<file path="config.mk">
export PLATFORM = asap7
export DESIGN_NAME = spi_tx_feeder
export DESIGN_NICKNAME = d
export VERILOG_FILES = /design/src/rtl/spi_pkg.sv /design/src/rtl/spi_tx_feeder_sync_fifo.sv /design/src/rtl/spi_tx_feeder.sv
export SDC_FILE = /design/constraint.sdc
export NUM_CORES = 1
export LEC_CHECK = 0
export ABC_AREA = 1
export BUFFER_PORTS_ARGS = -buffer_cell BUFx4_ASAP7_75t_R
export CAP_MARGIN = 20
export CORE_ASPECT_RATIO = 1.25
export CORE_MARGIN = 1.5
export CORE_UTILIZATION = 60
export CORNER = WC
export DETAILED_ROUTE_END_ITERATION = 12
export PLACE_DENSITY = 0.8
export SETUP_SLACK_MARGIN = 40.0
export SLEW_MARGIN = 15
export SYNTH_ARGS = -nofsm -noshare
export SYNTH_HDL_FRONTEND = slang
export SYNTH_SLANG_ARGS = --single-unit
</file>
<file path="constraint.sdc">
# times in ps, capacitances in fF
create_clock -name clk -period 510 [get_ports clk]
set_clock_uncertainty 15 [all_clocks]
set_input_delay 25.5 -clock clk [delete_from_list [all_inputs] [get_ports clk]]
set_output_delay 25.5 -clock clk [all_outputs]
set_load 2 [all_outputs]
</file>
<file path="src/rtl/spi_pkg.sv">
// Shared types for the SPI slave transmit path: byte type and the feeder's FSM states.
package spi_pkg;

  localparam int SPI_BYTE_W = 8;

  typedef logic [SPI_BYTE_W-1:0] spi_byte_t;

  typedef enum logic [1:0] {
    RESYNC,
    IDLE,
    WAIT_ACK
  } spi_tx_feeder_state_t;

endpackage

</file>
<file path="src/rtl/spi_tx_feeder_sync_fifo.sv">
// Single-clock circular byte buffer; extra pointer MSB distinguishes full from empty.
module sync_fifo #(
  parameter int DEPTH = 8,
  parameter int WIDTH = 8
) (
  input  logic                     clk,
  input  logic                     rst,
  input  logic                     push_i,
  input  logic                     pop_i,
  input  logic [WIDTH-1:0]         din_i,
  output logic [WIDTH-1:0]         dout_o,
  output logic                     full_o,
  output logic                     empty_o,
  output logic [$clog2(DEPTH):0]   level_o
);

  localparam int AW = $clog2(DEPTH);
  localparam int PW = AW + 1;

  logic [WIDTH-1:0] mem_q [DEPTH];
  logic [PW-1:0]    wr_ptr_q, rd_ptr_q;
  logic             do_push, do_pop;

  assign empty_o = (wr_ptr_q == rd_ptr_q);
  assign full_o  = (wr_ptr_q[AW] != rd_ptr_q[AW]) && (wr_ptr_q[AW-1:0] == rd_ptr_q[AW-1:0]);
  assign level_o = wr_ptr_q - rd_ptr_q;
  assign dout_o  = mem_q[rd_ptr_q[AW-1:0]];

  // A push into a full buffer is only legal when the head leaves in the same cycle.
  assign do_push = push_i && (!full_o || pop_i);
  assign do_pop  = pop_i && !empty_o;

  // NOTE: sequential state uses non-blocking assignments so every flop samples pre-edge values.
  always_ff @(posedge clk) begin
    if (rst) begin
      wr_ptr_q <= '0;
      rd_ptr_q <= '0;
    end else begin
      if (do_push) wr_ptr_q <= wr_ptr_q + PW'(1);
      if (do_pop)  rd_ptr_q <= rd_ptr_q + PW'(1);
    end
  end

  // NOTE: storage is deliberately not reset; pointers alone define which entries are valid.
  always_ff @(posedge clk) begin
    if (do_push) mem_q[wr_ptr_q[AW-1:0]] <= din_i;
  end

endmodule

</file>
<file path="src/rtl/spi_tx_feeder.sv">
// Buffers bytes and offers them to the SPI clock domain over a two-phase req/ack toggle.
// Optional build macro SPI_TX_IDLE_FILL_EN: offer IDLE_BYTE once per underrun.
module spi_tx_feeder
  import spi_pkg::*;
#(
  parameter int        DEPTH     = 8,
  parameter spi_byte_t IDLE_BYTE = 8'hFF
) (
  input  logic                       clk,
  input  logic                       rst,
  input  logic                       wr_stb,
  input  logic [SPI_BYTE_W-1:0]      wr_data,
  output logic                       wr_ready,
  output logic [$clog2(DEPTH+1)-1:0] level,
  output logic                       overflow,
  output logic                       handshake_req,
  input  logic                       handshake_ack,
  output logic [SPI_BYTE_W-1:0]      handshake_data
);

  localparam int LW = $clog2(DEPTH+1);

`ifdef SPI_TX_IDLE_FILL_EN
  localparam bit FILL_EN = 1'b1;
`else
  localparam bit FILL_EN = 1'b0;
`endif

  spi_tx_feeder_state_t state_q, state_d;
  logic [1:0]           cnt_q, cnt_d;
  logic                 req_q, req_d;
  spi_byte_t            data_q, data_d;
  logic                 fill_done_q, fill_done_d;
  logic                 ack_meta_q, ack_s_q;
  logic                 wr_ready_q, wr_ready_d;
  logic                 overflow_q;

  logic                 push, fifo_pop, fifo_full, fifo_empty;
  spi_byte_t            fifo_head;
  logic [LW-1:0]        fifo_level;

  assign push = wr_stb && wr_ready_q;

  sync_fifo #(
    .DEPTH (DEPTH),
    .WIDTH (SPI_BYTE_W)
  ) u_fifo (
    .clk     (clk),
    .rst     (rst),
    .push_i  (push),
    .pop_i   (fifo_pop),
    .din_i   (wr_data),
    .dout_o  (fifo_head),
    .full_o  (fifo_full),
    .empty_o (fifo_empty),
    .level_o (fifo_level)
  );

  // wr_ready is registered, so it must reflect the occupancy after this edge.
  assign wr_ready_d = !((fifo_full && !fifo_pop) ||
                        (fifo_level == LW'(DEPTH-1) && push && !fifo_pop));

  // NOTE: every combinational output gets a default first so no path can infer a latch.
  always_comb begin
    state_d     = state_q;
    cnt_d       = cnt_q;
    req_d       = req_q;
    data_d      = data_q;
    fill_done_d = fill_done_q;
    fifo_pop    = 1'b0;
    unique case (state_q)
      RESYNC: begin
        // Adopt the far side's ack so a SPI domain that kept running sees no toggle.
        if (cnt_q == 2'd2) begin
          req_d   = ack_s_q;
          state_d = IDLE;
        end else begin
          cnt_d = cnt_q + 2'd1;
        end
      end
      IDLE: begin
        if (!fifo_empty) begin
          fifo_pop    = 1'b1;
          data_d      = fifo_head;
          req_d       = ~req_q;
          fill_done_d = 1'b0;
          state_d     = WAIT_ACK;
        end else if (FILL_EN && !fill_done_q) begin
          data_d      = IDLE_BYTE;
          req_d       = ~req_q;
          fill_done_d = 1'b1;
          state_d     = WAIT_ACK;
        end
      end
      WAIT_ACK: begin
        if (ack_s_q == req_q) state_d = IDLE;
      end
      default: state_d = RESYNC;
    endcase
  end

  always_ff @(posedge clk) begin
    if (rst) begin
      state_q     <= RESYNC;
      cnt_q       <= 2'd0;
      req_q       <= 1'b0;
      data_q      <= '0;
      // Nothing has been sent yet, so there is no underrun to fill after reset.
      fill_done_q <= 1'b1;
      ack_meta_q  <= 1'b0;
      ack_s_q     <= 1'b0;
      wr_ready_q  <= 1'b0;
      overflow_q  <= 1'b0;
    end else begin
      state_q     <= state_d;
      cnt_q       <= cnt_d;
      req_q       <= req_d;
      data_q      <= data_d;
      fill_done_q <= fill_done_d;
      ack_meta_q  <= handshake_ack;
      ack_s_q     <= ack_meta_q;
      wr_ready_q  <= wr_ready_d;
      overflow_q  <= overflow_q | (wr_stb & ~wr_ready_q);
    end
  end

  assign wr_ready       = wr_ready_q;
  assign level          = fifo_level;
  assign overflow       = overflow_q;
  assign handshake_req  = req_q;
  assign handshake_data = data_q;

endmodule
</file>
==> results.sh, run 1 <==
export IMPL_place_congestion=0.585
export IMPL_synth_area_leaders="DFFHQNx1 (37%), NAND2x1 (10%), AO21x1 (8.7%)"
export IMPL_place_area_sq_um=73.9
export IMPL_htreeDepth=3
export IMPL_avgRoutedWirePerCell_microns=2.01
export IMPL_grt_max_degree=42
export IMPL_tightestPinTransition_ps=180
export IMPL_startpoint="u_fifo.wr_ptr_q[0]"
export IMPL_dp_cells=668
export IMPL_clk_path_buf_depth=2
export IMPL_drt_total_wl_mm=1.44
export IMPL_io_pins=27
export IMPL_tritoncts="done"
export IMPL_rows=44
export IMPL_ys_warn_count=1
export IMPL_dieArea_sq_um=191
export IMPL_ys_ff_latch=89
export IMPL_ant_nets=0
export IMPL_hpwl_mm=1.02
export IMPL_synth_async_reset_ratio=0
export IMPL_routed_wl_m3_microns=823
export IMPL_ir_worst_vdd_mv=2.16
export IMPL_dieWidth_microns=12.7
export IMPL_synth_cell_types=28
export IMPL_crit_fanout=2
export IMPL_synth_area_sq_um=70.1
export IMPL_cp_end_kind="output port"
export IMPL_hold_depth=4
export IMPL_status="finished clean"
export IMPL_r2r_cells=9
export IMPL_synth_top_area_cell="DFFHQNx1"
export IMPL_p_leak_nw=977
export IMPL_rsz0062_at_grt="true"
export IMPL_setup_viol_count_final=0
export IMPL_clkSinkCount=89
export IMPL_diodes=0
export IMPL_fmax_mhz=2090
export IMPL_path_class="reg2out"
export IMPL_syn_avg_cell_area_sq_um=0.123
export IMPL_fin_cells=717
export IMPL_via_per_inst=6.81
export IMPL_min_period_ps=479
export IMPL_cp_arrival_ps=438
export IMPL_synth_fp_nets=584
export IMPL_route_detailed_drc=0
export IMPL_r2r_end="u_fifo.mem_q[1][3]"
export IMPL_grt_overflow_total=0
export IMPL_grt_pass1_wl_mm=2.29
export IMPL_ys_flop_type="DFFHQNx1"
export IMPL_seq_area_frac_synth=0.370
export IMPL_setup_worst_path_start_class="register"
export IMPL_area_delta_synth_final_pct=12.3
export IMPL_fin_crit_sh=0.939
export IMPL_setup_tns_final_ps=0
export IMPL_grt_pass1_vias=4704
export IMPL_clk_pin_slew_ps=42
export IMPL_initial_core_util=0.614
export IMPL_synth_cells=570
export IMPL_hp_class="in2reg"
export IMPL_top_layer="M5"
export IMPL_crit_reg2reg_launch="u_fifo.rd_ptr_q[1]"
export IMPL_power_per_cell_area_nw_per_um2=5790
export IMPL_die_y_microns=15.1
export IMPL_crit_path_end="level[2]"
export IMPL_max_slew_margin=0.437
export IMPL_final_area_sq_um=78.7
export IMPL_io_buffers=26
export IMPL_core_sq_um=114
export IMPL_dr_pass1_iters=4
export IMPL_reg2reg_slack_ps=39
export IMPL_drive_above_1_share=0.191
export IMPL_synth_top_area_frac=0.370
export IMPL_wl_m4_microns=103
export IMPL_grtUsageTotal=0.0931
export IMPL_crit_required_ps=470
export IMPL_cts_made_buffers=9
export IMPL_fin_nets=638
export IMPL_max_cap_viol_count=0
export IMPL_cts_root_buffer="BUFx4"
export IMPL_clk_latency_ps=96
export IMPL_post_place_ws_ps=55.9
export IMPL_via_count=4880
export IMPL_finalHoldViolations=0
export IMPL_wl_m2_microns=478
export IMPL_drt_iter0_markers=123
export IMPL_final_max_slew_violation_count=0
export IMPL_worst_slack_ps=31.2
registers in the layout, indices dropped and copies added (netlist names):
register / cells
u_fifo.mem_q: 64
handshake_data: 8
u_fifo.rd_ptr_q: 4
u_fifo.wr_ptr_q: 4
cnt_q: 2
state_q: 2
ack_meta_q: 1
ack_s_q: 1
handshake_req: 1
overflow: 1
wr_ready: 1
critical path, cell delays in order (launching register included):
cell,delay [ps]
DFFHQNx1,94
INVx2,21
NOR2x1,21
FAx1,48
FAx1,99
INVx1,29
BUFx4f,32
cells in the mapped netlist, types with 2 or more instances:
master / instances
BUFx4f: 2
NAND3x1: 17
AOI21x1: 32
FAx1: 2
DFFHQNx1: 89
OA21x2: 2
OR3x1: 69
XNOR2x2: 3
XOR2x2: 6
NOR2x2: 2
INVx2: 2
BUFx3: 3
NOR2x1: 27
BUFx6f: 3
AO21x1: 70
OAI21x1: 39
AND3x1: 15
BUFx2: 24
AND2x2: 7
NAND2x2: 2
INVx1: 66
NAND2x1: 82
per-layer routing:
metal  up-vias  track usage
M7           -            0
M6           0            0
M5           0       0.0290
M4          35       0.0146
M3         250        0.216
M2        2632        0.186
M1        1963            -
placed cells by master (no fill, tap or decap), drive strengths merged, types with 15 or more instances in the layout:
| master | Yosys | layout |
|---|---|---|
| AO21 | 70 | 70 |
| AND3 | 15 | 15 |
| OAI21 | 39 | 39 |
| OR3 | 69 | 69 |
| BUF | 33 | 92 |
| NAND3 | 17 | 17 |
| INV | 68 | 68 |
| NOR2 | 29 | 29 |
| AOI21 | 32 | 32 |
| NAND2 | 84 | 84 |
| DFFHQN | 89 | 89 |
power by group:
group	leakage (nW)	total (mW)	internal (mW)	switching, mW
registers	268	0.217	0.202	0.0155
logic	673	0.129	0.0598	0.0681
clock network	35.6	0.109	0.0566	0.0526
total	977	0.455	0.318	0.136
cell type report:
cell class / instances / area [sq um]
fill: 597 / 35.5
timing repair buffer: 76 / 6.95
sequential: 89 / 26.0
clock buffer: 16 / 2.01
inverter: 68 / 3.02
multi-input combinational: 380 / 38.2
tap: 88 / 2.57
metrics by stage:
step	total power, mW	utilization	hold WS, ps
after detailed placement	0.348	0.647	59.6
after CTS	0.454	0.684	6.15
final	0.455	0.689	6.75
after global placement	0.345	0.647	58.1
after global routing	0.468	0.689	1.56
after floorplan	0.325	-	21.5
cells by family after synthesis:
logic type	Yosys count	share of synthesized area
flip-flops	89	0.370
adder cells (fa/ha/maj)	2	0.00583
AND/OR/NAND/NOR	224	0.305
XOR/XNOR	10	0.0231
buffers and inverters	101	0.0849
AO/OA/AOI/OAI	144	0.211
how the worst min path moves through the flow:
stage | slack (ps) | end | from
CTS | 6 | overflow | wr_stb
floorplan | 21 | ack_meta_q | handshake_ack
finish | 7 | overflow | wr_stb
detailed placement | 60 | ack_s_q | ack_meta_q
global placement | 58 | ack_s_q | ack_meta_q
global route | 2 | overflow | wr_stb
repair_timing:
item,CTS,global route
hold buffers,22,0
cloned,0,1
endpoints found under the setup margin,2,43
gates resized for setup,5,5
pin swaps,2,3
endpoints found under the hold margin,40,0
setup buffers,7,3
(Power assumes the default switching activity.)
==> run 2, diff against run 1 <==
CORE_UTILIZATION = 42   (was 60)
PLACE_DENSITY = default   (was 0.8)
==> results.sh, run 2 (same netlist as run 1, synthesis figures left out) <==
export IMPL_worst_slack_ps=18.2
export IMPL_dieWidth_microns=14.6
export IMPL_worstPathCellList="INVx2 -> NOR2x1 -> FAx1 -> FAx1 -> INVx1 -> BUFx4f"
export IMPL_grt_pass1_vias=4536
export IMPL_hold_depth=4
export IMPL_max_slew_margin=0.412
export IMPL_p_leak_nw=987
export IMPL_grt_overflow_total=0
export IMPL_die_y_microns=17.4
export IMPL_seq_power_share=0.473
export IMPL_core_sq_um=165
export IMPL_dr_pass1_iters=4
export IMPL_setup_viol_count_final=0
export IMPL_reg2reg_slack_ps=32
export IMPL_seq_area_sq_um=26.0
export IMPL_setup_tns_final_ps=0
export IMPL_setup_worst_path_start_class="register"
export IMPL_internal_power_mw=0.317
export IMPL_via_count=4898
export IMPL_via_per_inst=6.62
export IMPL_wl_m2_microns=622
export IMPL_ir_worst_vdd_mv=1.43
export IMPL_rows=53
export IMPL_max_stage_delay_ps=101
export IMPL_r2r_end="u_fifo.mem_q[1][2]"
export IMPL_clkSinkCount=89
export IMPL_cts_root_buffer="BUFx4"
export IMPL_wl_m4_microns=80
export IMPL_drt_iter0_markers=124
export IMPL_crit_slowest_cell="FAx1"
export IMPL_route_detailed_drc=0
export IMPL_fillers=851
export IMPL_dieArea_sq_um=254
export IMPL_hpwl_mm=1.16
export IMPL_area_delta_synth_final_pct=13.7
export IMPL_fin_nets=643
export IMPL_finalHoldViolations=0
export IMPL_clk_pin_slew_ps=42
export IMPL_min_period_ps=492
export IMPL_grtUsageTotal=0.0768
export IMPL_combPwrFrac=0.286
export IMPL_ant_nets=0
export IMPL_clock_power_share=0.242
export IMPL_final_max_slew_violation_count=0
export IMPL_place_congestion=0.550
export IMPL_fin_crit_sh=0.964
export IMPL_crit_required_ps=470
export IMPL_max_cap_viol_count=0
export IMPL_crit_path_frequent_cell="FAx1"
export IMPL_largest_reg_flops=64
export IMPL_drt_total_wl_mm=1.58
export IMPL_routed_wl_m3_microns=851
export IMPL_grt_pass1_wl_mm=2.43
export IMPL_clk_path_buf_depth=2
export IMPL_cp_end_kind="output port"
export IMPL_final_common_cell="DFFHQNx1"
export IMPL_tightestPinTransition_ps=188
export IMPL_p_sw_mw=0.142
export IMPL_r2r_cells=8
export IMPL_cts_made_buffers=9
export IMPL_crit_reg2reg_launch="u_fifo.rd_ptr_q[1]"
export IMPL_path_class="reg2out"
export IMPL_hp_class="in2reg"
export IMPL_layout_common_cells="DFFHQNx1 (89), NAND2x1 (81), AO21x1 (70), OR3x1 (69), INVx1 (64)"
export IMPL_fmax_mhz=2030
export IMPL_crit_fanout=2
export IMPL_tritoncts="done"
export IMPL_avgRoutedWirePerCell_microns=2.14
export IMPL_drive_above_1_share=0.199
export IMPL_power_per_cell_area_nw_per_um2=5780
export IMPL_io_buffers=26
export IMPL_switching_share=0.309
export IMPL_multi_input_area_sq_um=38.2
export IMPL_cp_arrival_ps=451
export IMPL_diodes=0
export IMPL_initial_core_util=0.426
export IMPL_hold_path_end="overflow"
export IMPL_rsz0062_at_grt="true"
export IMPL_post_place_ws_ps=39.6
export IMPL_status="finished clean"
export IMPL_grt_max_degree=43
export IMPL_clk_latency_ps=97
export IMPL_htreeDepth=3
export IMPL_io_pins=27
export IMPL_min_from="wr_stb"
==> run 2: layout make-up <==
type                    instances  share of cell area
well taps                     106              0.0388
inverters                      68              0.0383
flip-flops and latches         89               0.326
clock inverters                 2             0.00220
repair buffers                 81              0.0919
clock buffers                  14              0.0234
multi-input cells             380               0.480
==> run 2: stage by stage <==
step	hold slack, ps	cells	total power, mW	utilization	cell area, sq um
after floorplan	21.5	570	0.325	-	70.1
after global placement	58.6	692	0.350	0.455	74.8
after detailed placement	58.9	692	0.351	0.455	74.8
after CTS	1.63	737	0.461	0.481	79.1
after global routing	0.147	740	0.475	0.484	79.7
final	5.23	740	0.461	0.484	79.7
==> run 2: critical path: cells and delay by family, from the launching register on <==
family	cells	cell delay (ps)
adder cells (fa/ha/maj)	2	154
AND/OR/NAND/NOR	1	22
flip-flops	1	95
buffers and inverters	3	83
==> run 2: worst max-delay path by stage <==
stage,startpoint,end,slack (ps),cells after the start
after global routing,u_fifo.wr_ptr_q[0],level[2],0.8,6
after global placement,u_fifo.rd_ptr_q[1],u_fifo.mem_q[2][5],45,6
after CTS,u_fifo.wr_ptr_q[0],level[2],18,6
after detailed placement,u_fifo.rd_ptr_q[1],u_fifo.mem_q[2][7],40,6
after floorplan,u_fifo.rd_ptr_q[1],wr_ready,43,7
final,u_fifo.wr_ptr_q[0],level[2],18,6
==> run 2: power groups by stage <==
stage / clock [mW] / combinational (mW) / sequential, mW
floorplan: 0 / 0.104 / 0.221
detailed placement: 0 / 0.126 / 0.225
global placement: 0 / 0.125 / 0.225
CTS: 0.112 / 0.131 / 0.218
finish: 0.111 / 0.132 / 0.218
global route: 0.117 / 0.138 / 0.219
==> run 2: what timing repair did <==
action	in CTS	in global routing
setup endpoints to repair	41	45
resized for setup	8	9
hold buffers	22	1
pin swaps	3	1
setup buffers	7	1
cloned	0	1
endpoints found under the hold margin	40	1
==> run 2: metal layers <==
layer	up-vias	share of wire	GRT usage
M6	0	0	0
M4	30	0.051	0.0153
M5	0	0.018	0.0188
M1	1972	-	-
M3	201	0.54	0.169
M7	-	0	0
M2	2695	0.39	0.166
==> run 3, diff against run 2 <==
ABC_AREA = default   (was 1)
==> results.sh, run 3 <==
export IMPL_synthSimpleGateAreaFrac=0.244
export IMPL_via_per_inst=6.63
export IMPL_cts_root_buffer="BUFx4"
export IMPL_syn_avg_cell_area_sq_um=0.132
export IMPL_synth_cells=479
export IMPL_clk_path_buf_depth=2
export IMPL_synth_top_area_cell="DFFHQNx1"
export IMPL_min_from="handshake_ack"
export IMPL_clk_pin_slew_ps=38
export IMPL_core_sq_um=148
export IMPL_route_detailed_drc=0
export IMPL_ys_ff_latch=89
export IMPL_die_y_microns=16.7
export IMPL_power_per_cell_area_nw_per_um2=5900
export IMPL_status="finished clean"
export IMPL_ys_flop_type="DFFHQNx1"
export IMPL_r2r_end="u_fifo.mem_q[6][0]"
export IMPL_path_class="reg2out"
export IMPL_area_delta_synth_final_pct=10.2
export IMPL_cts_made_buffers=9
export IMPL_crit_required_ps=470
export IMPL_seq_area_frac_synth=0.410
export IMPL_largest_reg_flops=64
export IMPL_fmax_mhz=2090
export IMPL_rows=50
export IMPL_synth_most_common_cell="NAND2x1"
export IMPL_max_slew_margin=0.282
export IMPL_synth_area_sq_um=63.3
export IMPL_worst_slack_ps=32.1
export IMPL_synth_cell_types=32
export IMPL_ant_nets=0
export IMPL_routed_wl_m3_microns=603
export IMPL_synthAdderAreaFrac=0.00645
export IMPL_synth_area_leaders="DFFHQNx1 (41%), NAND2x1 (16%), OA21x2 (11%)"
export IMPL_synth_async_reset_ratio=0
export IMPL_busiest_layer="M2"
export IMPL_rsz0062_at_grt="true"
export IMPL_fin_crit_sh=0.937
export IMPL_wl_m4_microns=67
export IMPL_synth_top_area_frac=0.410
export IMPL_final_max_slew_violation_count=0
export IMPL_place_congestion=0.515
export IMPL_fillers=790
export IMPL_avgRoutedWirePerCell_microns=1.94
export IMPL_crit_fanout=2
export IMPL_clkSinkCount=89
export IMPL_synth_xor_area_frac=0.0288
export IMPL_setup_viol_count_final=0
export IMPL_clk_latency_ps=96
export IMPL_worstPathCellList="INVx8 -> AND2x4 -> FAx1 -> FAx1 -> INVx1 -> BUFx6f"
export IMPL_hp_class="in2reg"
export IMPL_crit_slowest_cell="DFFHQNx2"
export IMPL_hold_path_end="ack_meta_q"
export IMPL_hpwl_microns=791
export IMPL_grt_pass1_wl_mm=1.91
export IMPL_grtUsageTotal=0.0641
export IMPL_final_util=0.472
export IMPL_min_period_ps=478
export IMPL_reg2reg_slack_ps=36
export IMPL_hold_depth=4
export IMPL_max_cap_viol_count=0
export IMPL_drt_total_wl_mm=1.22
export IMPL_grt_use_m4=0.0150
export IMPL_synth_compound_area_frac=0.202
export IMPL_drive_above_1_share=0.418
export IMPL_ir_worst_vdd_mv=2.83
export IMPL_grt_max_degree=34
export IMPL_drt_iter0_markers=87
export IMPL_ys_warn_count=1
export IMPL_seq_area_sq_um=26.0
export IMPL_finalPower_mw=0.411
export IMPL_max_stage_delay_ps=119
export IMPL_synth_comb_area_leader="simple AND/OR/NAND/NOR gates"
export IMPL_synth_fp_nets=493
export IMPL_tightestPinTransition_ps=230
export IMPL_fin_nets=535
export IMPL_cp_end_kind="output port"
export IMPL_dieWidth_microns=14.0
export IMPL_final_common_cell="NAND2x1"
export IMPL_grt_use_m3=0.129
export IMPL_grt_pass1_vias=3753
export IMPL_synth_commonest_cells="NAND2x1 (117), DFFHQNx1 (89), OA21x2 (70), INVx1 (40), OA211x2 (27)"
export IMPL_dp_cells=584
export IMPL_setup_worst_path_start_class="register"
export IMPL_wl_m2_microns=519
export IMPL_grtUsagem2=0.148
export IMPL_io_buffers=26
export IMPL_hold_ws_ps=6.61
export IMPL_dieArea_sq_um=234
export IMPL_r2r_cells=8
export IMPL_fin_cells=626
export IMPL_multi_input_area_sq_um=30.5
export IMPL_htreeDepth=3
export IMPL_dr_pass1_iters=3
export IMPL_initial_core_util=0.428
export IMPL_grt_overflow_total=0
export IMPL_io_pins=27
export IMPL_post_place_ws_ps=28.7
export IMPL_diodes=0
export IMPL_tritoncts="done"
export IMPL_p_leak_nw=883
export IMPL_crit_reg2reg_launch="u_fifo.rd_ptr_q[0]"
export IMPL_cp_arrival_ps=437
export IMPL_via_count=4149
export IMPL_layout_common_cells="NAND2x1 (117), DFFHQNx1 (88), OA21x2 (70), INVx1 (40), BUFx2 (36)"
export IMPL_crit_path_frequent_cell="FAx1"
export IMPL_finalHoldViolations=0
## run 3: cell types whose count changed after synthesis, moves of 14 or more
cell     change
NAND2x1     +35
INVx1       -26
AO21x1      -56
OAI21x1     -38
OA211x2     +27
OR3x1       -68
NOR2x1      -17
OA21x2      +68
NAND3x1     -17
AOI21x1     -32
BUFx2       -14
## run 3: per-layer routing
metal / vias to the layer above / share of wire
M1: 1662 / -
M2: 2296 / 0.43
M3: 167 / 0.50
M4: 24 / 0.055
M5: 0 / 0.021
M6: 0 / 0
M7: - / 0
## run 3: power by group
group	switching (mW)	leakage, nW	internal [mW]	total, mW
logic	0.0409	577	0.0582	0.0997
registers	0.0177	277	0.197	0.215
clock network	0.0549	28.6	0.0419	0.0968
total	0.114	883	0.297	0.411
## run 3: stage by stage
| stage | TNS, ps | cell area (sq um) |
|---|---|---|
| after floorplan | -2.27 | 63.6 |
| after global placement | 0 | 66.0 |
| after detailed placement | 0 | 66.0 |
| after CTS | 0 | 69.7 |
| after global routing | 0 | 69.8 |
| final | 0 | 69.8 |
## run 3: worst max-delay path by stage
stage,from,end,slack [ps],cells after the start
floorplan,u_fifo.rd_ptr_q[0],wr_ready,-2,11
global placement,u_fifo.rd_ptr_q[0],wr_ready,38,9
detailed placement,u_fifo.rd_ptr_q[0],wr_ready,29,9
CTS,u_fifo.rd_ptr_q[0],level[3],24,7
global route,u_fifo.rd_ptr_q[0],level[2],11,6
finish,u_fifo.rd_ptr_q[0],level[2],32,6
## run 3: timing repair
item / CTS / global route
setup endpoints to repair: 4 / 62
setup buffers: 2 / 1
endpoints found under the hold margin: 69 / 0
hold buffers: 23 / 0
pin swaps: 4 / 1
resized for setup: 7 / 2
## run 3: area by class of cell
class	count	area share
well taps	100	0.0418
flip-flops and latches	89	0.372
repair buffers	74	0.0953
multi-input cells	304	0.437
inverters	43	0.0288
clock buffers	13	0.0211
clock inverters	3	0.00355
## run 3: cell families (layout without fill, tap and decap cells)
group / count (synthesis) / count (layout)
AND/OR/NAND/NOR: 171 / 171
XOR/XNOR: 11 / 11
buffers and inverters: 86 / 133
adder cells (fa/ha/maj): 2 / 2
flip-flops: 89 / 89
AO/OA/AOI/OAI: 120 / 120
## run 3: critical path, delay by kind of cell (launching register included)
| kind | cells | cell delay [ps] |
|---|---|---|
| adders and majority gates | 2 | 114 |
| and+or+nand+nor | 1 | 29 |
| DFF | 1 | 119 |
| buffers and inverters | 3 | 81 |
